## config.mk

```make
export PLATFORM = ihp-sg13g2
export DESIGN_NAME = cpu_debug_ctrl
export DESIGN_NICKNAME = d
export VERILOG_FILES = /design/src/rtl/cpu_dbg_pkg.sv /design/src/rtl/dbg_trace_buf.sv /design/src/rtl/cpu_debug_ctrl.sv
export SDC_FILE = /design/constraint.sdc
export NUM_CORES = 1
export LEC_CHECK = 0
export BUFFER_PORTS_ARGS = -buffer_cell sg13g2_buf_2
export CORE_ASPECT_RATIO = 0.9
export CORE_MARGIN = 22
export CORE_UTILIZATION = 30
export DETAILED_ROUTE_END_ITERATION = 8
export GPL_ROUTABILITY_DRIVEN = 1
export SLEW_MARGIN = 25
export SYNTH_ARGS = -nofsm -noshare
export SYNTH_HDL_FRONTEND = slang
export SYNTH_SLANG_ARGS = --single-unit
```

## constraint.sdc

```tcl
create_clock -name clk -period 2.4 [get_ports clk]
set_input_delay 0.24 -clock clk [delete_from_list [all_inputs] [get_ports clk]]
set_output_delay 0.24 -clock clk [all_outputs]
set_load 0.02 [all_outputs]
```

## src/rtl/cpu_dbg_pkg.sv

```systemverilog
// Shared encodings for the CPU run-control unit: command opcodes, halt causes
// and run-control FSM states.
package cpu_dbg_pkg;

   typedef enum logic [1:0] {
      OP_HALT  = 2'b00,
      OP_STEP  = 2'b01,
      OP_RUN   = 2'b10,
      OP_RUN_N = 2'b11
   } cmd_op_e;

   typedef enum logic [1:0] {
      CAUSE_RESET = 2'b00,
      CAUSE_REQ   = 2'b01,
      CAUSE_BP    = 2'b10,
      CAUSE_DONE  = 2'b11
   } halt_cause_e;

   typedef enum logic [1:0] {
      ST_HALTED = 2'b00,
      ST_STEP   = 2'b01,
      ST_RUN    = 2'b10,
      ST_RUN_N  = 2'b11
   } state_e;

endpackage

```

## src/rtl/dbg_trace_buf.sv

```systemverilog
// Circular trace buffer of retired instructions; when full, a write overwrites
// the oldest entry and the count saturates at DEPTH.
module dbg_trace_buf #(
   parameter int unsigned W     = 64,
   parameter int unsigned DEPTH = 16
) (
   input  logic                     clk,
   input  logic                     rst,
   input  logic                     wr_en,
   input  logic [W-1:0]             wr_data,
   input  logic                     rd_en,
   output logic [W-1:0]             rd_data,
   output logic [$clog2(DEPTH):0]   count
);

   localparam int unsigned AW = $clog2(DEPTH);
   localparam logic [AW:0] FULL_CNT = (AW+1)'(DEPTH);

   logic [W-1:0]    mem [DEPTH];
   logic [AW-1:0]   wr_ptr;
   logic [AW-1:0]   rd_ptr;
   logic            full;
   logic            do_rd;

   assign full  = (count == FULL_CNT);
   assign do_rd = rd_en & (count != '0);

   always_ff @(posedge clk) begin
      if (wr_en)
         mem[wr_ptr] <= wr_data;
   end

   // A read in the same cycle as an overwrite sees the old oldest entry, and
   // the read pointer advances only once for both.
   always_ff @(posedge clk or posedge rst) begin
      if (rst) begin
         wr_ptr  <= '0;
         rd_ptr  <= '0;
         count   <= '0;
         rd_data <= '0;
      end else begin
         if (do_rd)
            rd_data <= mem[rd_ptr];
         if (wr_en)
            wr_ptr <= wr_ptr + 1'b1;
         if (do_rd || (wr_en && full))
            rd_ptr <= rd_ptr + 1'b1;
         case ({wr_en, do_rd})
            2'b10:   if (!full) count <= count + 1'b1;
            2'b01:   count <= count - 1'b1;
            default: count <= count;
         endcase
      end
   end

endmodule

```

## src/rtl/cpu_debug_ctrl.sv

```systemverilog
// Run-control unit for the single-cycle CPU: halt/step/run/run-N via cpu_ce,
// PC breakpoints, optional retire trace enabled by CPU_DBG_TRACE_EN.
module cpu_debug_ctrl
   import cpu_dbg_pkg::*;
#(
   parameter int unsigned XLEN        = 32,
   parameter int unsigned NUM_BP      = 2,
   parameter int unsigned CNT_W       = 16,
   parameter int unsigned TRACE_DEPTH = 16
) (
   input  logic                            clk,
   input  logic                            reset,
   input  logic                            cmd_valid,
   input  logic [1:0]                      cmd_op,
   input  logic [CNT_W-1:0]                cmd_count,
   output logic                            cmd_ready,
   input  logic                            halt_req,
   input  logic [NUM_BP-1:0]               bp_en,
   input  logic [NUM_BP*XLEN-1:0]          bp_addr,
   input  logic [XLEN-1:0]                 pc,
   input  logic [XLEN-1:0]                 idata,
   output logic                            cpu_ce,
   output logic                            halted,
   output logic [1:0]                      halt_cause,
   input  logic                            tr_rd_en,
   output logic [2*XLEN-1:0]               tr_rd_data,
   output logic [$clog2(TRACE_DEPTH):0]    tr_count
);

   state_e             state, state_next;
   halt_cause_e        cause, cause_next;
   logic [CNT_W-1:0]   cnt, cnt_next;
   logic               skip_bp, skip_next;
   logic [NUM_BP-1:0]  bp_match;
   logic               bp_hit;
   logic               bp_stop;
   logic               ce;

   for (genvar i = 0; i < NUM_BP; i++) begin : g_bp
      assign bp_match[i] = bp_en[i] & (pc == bp_addr[i*XLEN +: XLEN]);
   end
   assign bp_hit = |bp_match;

   // The first retire after a resume ignores a match so RUN from a BP PC advances.
   assign bp_stop = bp_hit & ~skip_bp;

   always_comb begin
      state_next = state;
      cause_next = cause;
      cnt_next   = cnt;
      skip_next  = skip_bp;
      ce         = 1'b0;
      case (state)
         ST_HALTED: begin
            if (cmd_valid) begin
               case (cmd_op_e'(cmd_op))
                  OP_STEP: state_next = ST_STEP;
                  OP_RUN: begin
                     state_next = ST_RUN;
                     skip_next  = 1'b1;
                  end
                  OP_RUN_N: begin
                     if (cmd_count == '0) begin
                        cause_next = CAUSE_DONE;
                     end else begin
                        state_next = ST_RUN_N;
                        cnt_next   = cmd_count;
                        skip_next  = 1'b1;
                     end
                  end
                  default: ;
               endcase
            end
         end
         ST_STEP: begin
            state_next = ST_HALTED;
            if (halt_req) begin
               cause_next = CAUSE_REQ;
            end else begin
               ce         = 1'b1;
               cause_next = CAUSE_DONE;
            end
         end
         ST_RUN: begin
            if (halt_req) begin
               state_next = ST_HALTED;
               cause_next = CAUSE_REQ;
            end else if (bp_stop) begin
               state_next = ST_HALTED;
               cause_next = CAUSE_BP;
            end else begin
               ce        = 1'b1;
               skip_next = 1'b0;
            end
         end
         ST_RUN_N: begin
            if (halt_req) begin
               state_next = ST_HALTED;
               cause_next = CAUSE_REQ;
            end else if (bp_stop) begin
               state_next = ST_HALTED;
               cause_next = CAUSE_BP;
            end else if (cnt == '0) begin
               state_next = ST_HALTED;
               cause_next = CAUSE_DONE;
            end else begin
               ce        = 1'b1;
               skip_next = 1'b0;
               cnt_next  = cnt - 1'b1;
               if (cnt == CNT_W'(1)) begin
                  state_next = ST_HALTED;
                  cause_next = CAUSE_DONE;
               end
            end
         end
         default: begin
            state_next = ST_HALTED;
         end
      endcase
   end

   always_ff @(posedge clk or posedge reset) begin
      if (reset) begin
         state     <= ST_HALTED;
         cause     <= CAUSE_RESET;
         cnt       <= '0;
         skip_bp   <= 1'b0;
         halted    <= 1'b1;
         cmd_ready <= 1'b1;
      end else begin
         state     <= state_next;
         cause     <= cause_next;
         cnt       <= cnt_next;
         skip_bp   <= skip_next;
         halted    <= (state_next == ST_HALTED);
         cmd_ready <= (state_next == ST_HALTED);
      end
   end

   // Gated by registered state, so the enable drops as soon as reset clears it.
   assign cpu_ce     = ce;
   assign halt_cause = cause;

`ifdef CPU_DBG_TRACE_EN
   dbg_trace_buf #(
      .W     (2*XLEN),
      .DEPTH (TRACE_DEPTH)
   ) u_trace (
      .clk     (clk),
      .rst     (reset),
      .wr_en   (ce),
      .wr_data ({pc, idata}),
      .rd_en   (tr_rd_en),
      .rd_data (tr_rd_data),
      .count   (tr_count)
   );
`else
   logic unused_trace_in;
   assign unused_trace_in = ^{tr_rd_en, idata};
   assign tr_rd_data = '0;
   assign tr_count   = '0;
`endif

endmodule

```

==> report_table.html <==
<table>
<tr><th>Metric</th><th>Value</th></tr>
<tr><th colspan="2">Outcome</th></tr>
<tr><td>Result of the run</td><td>finished, final reports clean</td></tr>
<tr><th colspan="2">Floorplanning</th></tr>
<tr><td>Height of the die</td><td>161 um</td></tr>
<tr><td>Placeable Area</td><td>14700 sq um</td></tr>
<tr><td>Site Rows</td><td>30</td></tr>
<tr><td>Die Span X</td><td>174 um</td></tr>
<tr><td>Total Die Area</td><td>27900 sq um</td></tr>
<tr><td>Count of pins on the block boundary</td><td>227</td></tr>
<tr><td>Tapcells</td><td>0</td></tr>
<tr><td>Starting density of the core</td><td>30.9%</td></tr>
<tr><th colspan="2">Timing</th></tr>
<tr><td>Pins over their fanout limit</td><td>0</td></tr>
<tr><td>Pin slew with the least headroom to its limit</td><td>0.387 ns</td></tr>
<tr><td>Post-Route Skew</td><td>0.00645 ns</td></tr>
<tr><td>Timing-limited maximum frequency</td><td>571 MHz</td></tr>
<tr><td>Final period utilization</td><td>73.0%</td></tr>
<tr><td>Setup-failing EPs final</td><td>0</td></tr>
<tr><td>Headroom to the max-slew limit</td><td>84.6%</td></tr>
<tr><td>Min Tclk post-route</td><td>1.75 ns</td></tr>
<tr><td>Final Slew Violations</td><td>0</td></tr>
<tr><td>RSZ-0062 raised after global routing</td><td>no</td></tr>
<tr><td>Hold Vio Cnt, Final</td><td>0</td></tr>
<tr><td>Tightest hold margin</td><td>0.287 ns</td></tr>
<tr><td>Setup TNS</td><td>0 ns</td></tr>
<tr><th colspan="2">Placed design</th></tr>
<tr><td>Cell area after placement</td><td>5650 sq um</td></tr>
<tr><td>DP Wirelength</td><td>12800 um</td></tr>
<tr><td>Final weighted congestion in routability-driven placement</td><td>0.603</td></tr>
<tr><td>Input/output buffers</td><td>124</td></tr>
<tr><th colspan="2">Drt</th></tr>
<tr><td>Sum of routed wire length over all layers</td><td>14400 um</td></tr>
<tr><td>First-pass detailed-route iteration total</td><td>4</td></tr>
<tr><td>Vias after detailed routing</td><td>2687</td></tr>
<tr><td>Number of DRC markers after the initial detailed-route iteration</td><td>116</td></tr>
<tr><td>Remaining antenna violation count after routing</td><td>0</td></tr>
<tr><td>DRC errors left</td><td>0</td></tr>
<tr><td>Wire length per cell</td><td>29.1 um</td></tr>
<tr><td>Via-per-instance ratio</td><td>5.43</td></tr>
<tr><th colspan="2">Global route</th></tr>
<tr><td>Overall overflow remaining after global route</td><td>0</td></tr>
<tr><td>Global Route Usage Sum</td><td>6.70%</td></tr>
<tr><td>First-pass GRT wire length</td><td>20400 um</td></tr>
<tr><td>Largest net degree at the start of global routing</td><td>9</td></tr>
<tr><td>Number of global-route vias before repair</td><td>2732</td></tr>
<tr><td>Initial antenna violation count</td><td>0</td></tr>
<tr><th colspan="2">Cells and area</th></tr>
<tr><td>Area taken by multi-input logic gates</td><td>2750 sq um</td></tr>
<tr><td>Layout area overhead</td><td>26.2%</td></tr>
<tr><td>Area taken by flip-flops and latches</td><td>1080 sq um</td></tr>
<tr><td>Design Area, Final</td><td>5730 sq um</td></tr>
<tr><td>Number of filler cells placed in the layout</td><td>965</td></tr>
<tr><td>NumNets Final</td><td>648</td></tr>
<tr><td>Share of layout cells above drive strength 1</td><td>27.9%</td></tr>
<tr><td>Antenna Diode Count</td><td>0</td></tr>
<tr><th colspan="2">CTS</th></tr>
<tr><td>Buffer cell driving the clock tree root</td><td>sg13g2_buf_4</td></tr>
<tr><td>Number of buffers between clock root and the deepest sink</td><td>2</td></tr>
<tr><td>Clock insertion delay at the later pin of the skew report</td><td>0.20 ns</td></tr>
<tr><td>Clock tree from TritonCTS</td><td>done</td></tr>
<tr><td>Post-CTS setup repair buffer count</td><td>0</td></tr>
<tr><td>Post-CTS resize count</td><td>0</td></tr>
<tr><td>CTS sink count</td><td>22</td></tr>
<tr><td>Clock Pin Slew Worst Setup and Hold Paths</td><td>0.05 ns</td></tr>
<tr><td>Number of H-tree levels</td><td>2</td></tr>
<tr><td>Number of buffers created by CTS</td><td>5</td></tr>
<tr><td>CTS hold repair buffers</td><td>0</td></tr>
<tr><th colspan="2">Hold path</th></tr>
<tr><td>Hold endpoint</td><td>halt_cause[1]$_DFFE_PP0P_</td></tr>
<tr><td>HP Class</td><td>input pin to flop</td></tr>
<tr><td>WHS Path Cells</td><td>4</td></tr>
<tr><td>Hold path startpoint</td><td>halt_req</td></tr>
<tr><th colspan="2">Pwr</th></tr>
<tr><td>Maximum ir drop on the vdd rail</td><td>3560 uV</td></tr>
<tr><td>Leakage power of the design</td><td>580 nW</td></tr>
<tr><td>Power Dens Cells</td><td>224 nW/um^2</td></tr>
<tr><th colspan="2">Synthesis</th></tr>
<tr><td>Sequential area share after synthesis</td><td>23.7%</td></tr>
<tr><td>Post-synth design cell area</td><td>4540 sq um</td></tr>
<tr><td>Post-synthesis cell count</td><td>364</td></tr>
<tr><td>Total of warnings raised by yosys</td><td>1</td></tr>
<tr><td>Mean area per synthesized cell</td><td>12.5 sq um</td></tr>
<tr><td>Most common flop cell mapped by yosys</td><td>sg13g2_dfrbpq_1</td></tr>
<tr><td>Number of library cell types mapped by synthesis</td><td>32</td></tr>
<tr><td>Yosys reg bits</td><td>22</td></tr>
<tr><th colspan="2">Critical path</th></tr>
<tr><td>Crit path max fanout</td><td>4</td></tr>
<tr><td>Worst r2r src</td><td>cnt[9]$_DFFE_PP0P_</td></tr>
<tr><td>Type of the worst setup path</td><td>input pin to primary output</td></tr>
<tr><td>CP endpoint kind</td><td>primary output</td></tr>
<tr><td>Critical path data required time</td><td>2.16 ns</td></tr>
<tr><td>Worst EP arrival</td><td>1.51 ns</td></tr>
<tr><td>Number of cells on the worst reg-to-reg path</td><td>7</td></tr>
<tr><td>Register-to-Register Setup Slack</td><td>0.74 ns</td></tr>
<tr><td>Critical Path Most Common Cell</td><td>sg13g2_buf_2</td></tr>
<tr><td>Ordered cell list for the critical path</td><td>buf_2, xor2_1, nor4_1, nand4_1, nor4_2, or3_1, a21oi_1, buf_2</td></tr>
<tr><td>Crit path largest cell delay</td><td>0.28 ns</td></tr>
<tr><td>Reg2reg end</td><td>cnt[8]$_DFFE_PP0P_</td></tr>
<tr><td>Type of origin of the critical path</td><td>input pin</td></tr>
<tr><td>Library cell contributing the largest single delay on the critical path</td><td>sg13g2_nand4_1</td></tr>
<tr><th colspan="2">Flow run</th></tr>
<tr><td>Count of maximum capacitance violations</td><td>0</td></tr>
</table>
-- registers in the layout, summed over array words and instances, names as in the netlist --
register,cells
cnt,16
halt_cause,2
state,2
halted,1
skip_bp,1
-- worst max path at each step --
| stage | start | endpoint | slack (ns) | depth (start not counted) |
|---|---|---|---|---|
| after floorplan | bp_addr[53] | cpu_ce | 0.99 | 6 |
| after global placement | pc[21] | cnt[8]$_DFFE_PP0P_ | 0.52 | 8 |
| after detailed placement | pc[21] | cnt[8]$_DFFE_PP0P_ | 0.49 | 8 |
| after CTS | pc[21] | cpu_ce | 0.64 | 8 |
| after global routing | pc[21] | cpu_ce | 0.53 | 8 |
| final | pc[21] | cpu_ce | 0.65 | 8 |
-- per-stage QoR --
step | setup WS [ns] | total power, W | utilization (%) | std cells
2_1_floorplan | 0.991 | 0.000981 | - | 432
3_5_place_dp | 0.490 | 0.00111 | 38.4 | 488
5_1_grt | 0.530 | 0.00135 | 39.0 | 495
4_1_cts | 0.644 | 0.00128 | 39.0 | 495
3_3_place_gp | 0.517 | 0.00111 | 38.4 | 488
6_report | 0.648 | 0.00129 | 39.0 | 495
-- cell usage in the layout, fill, tap and decap left out, drive strengths merged --
master,synthesis,layout
xor2,35,35
nand3,16,16
or3,1,1
o21ai,22,22
tielo,1,69
nand4,24,24
nand2,14,14
a22oi,13,13
a21o,5,5
dfrbpq,22,22
nand2b,5,5
inv,19,21
or4,4,4
and2,5,5
nor2b,3,3
nor3,6,6
a221oi,3,3
mux2,1,1
buf,80,141
nor4,22,22
and4,4,4
and3,2,2
or2,2,2
nor2,16,16
a21oi,10,10
xnor2,29,29
-- per-layer routing --
layer	wire length [um]	share of wire [%]	global-route usage, %	vias up
Metal1	-	-	-	1414
Metal2	8030	56	17.9	1198
Metal3	5940	41	9.93	75
Metal4	451	3.1	0	0
Metal5	0	0	0	-
-- synth_stat cells, drive strengths merged, types with 3 or more instances --
cell | number | area, sq um
o21ai | 22 | 200
nand3 | 16 | 145
xor2 | 35 | 508
and4 | 4 | 58.1
and2 | 5 | 45.4
nand2b | 5 | 45.4
a21o | 5 | 63.5
a21oi | 10 | 96.2
nor2b | 3 | 27.2
or4 | 4 | 61.7
nand2 | 14 | 102
buf | 80 | 599
nor2 | 16 | 116
nor3 | 6 | 61.7
a221oi | 3 | 43.5
dfrbpq | 22 | 1080
xnor2 | 29 | 421
a22oi | 13 | 141
nand4 | 24 | 261
nor4 | 22 | 283
inv | 19 | 103
-- logic make-up (layout without fill, tap and decap cells) --
kind of cell / count (synthesis) / count (layout) / share of synthesized area, %
AND/OR/NAND/NOR: 124 / 124 / 27.8
multiplexers: 1 / 1 / 0.400
AO/OA/AOI/OAI: 53 / 53 / 12.0
flip-flops: 22 / 22 / 23.7
XOR/XNOR: 64 / 64 / 20.5
other: 1 / 69 / 0.160
buffers and inverters: 99 / 162 / 15.5
-- worst max-delay path: cells and delay by family --
family / cells / cell delay (ns)
xor+xnor: 1 / 0.10
buf+inv: 2 / 0.19
simple gates: 4 / 0.91
compound gates: 1 / 0.07
-- layout make-up --
type                    instances  share of cell area [%]
clock inverters                 2                   0.190
inverters                      19                    1.80
tie cells                      69                    8.73
flip-flops and latches         22                    18.8
clock buffers                   5                    1.27
multi-input cells             242                    48.0
repair buffers                136                    21.2
-- power by group --
part / internal [W] / switching (W)
clock network: 0.0000795 / 0.0000906
registers: 0.000652 / 0.0000793
logic: 0.000166 / 0.000218
Power figures use the tool's default switching activity.
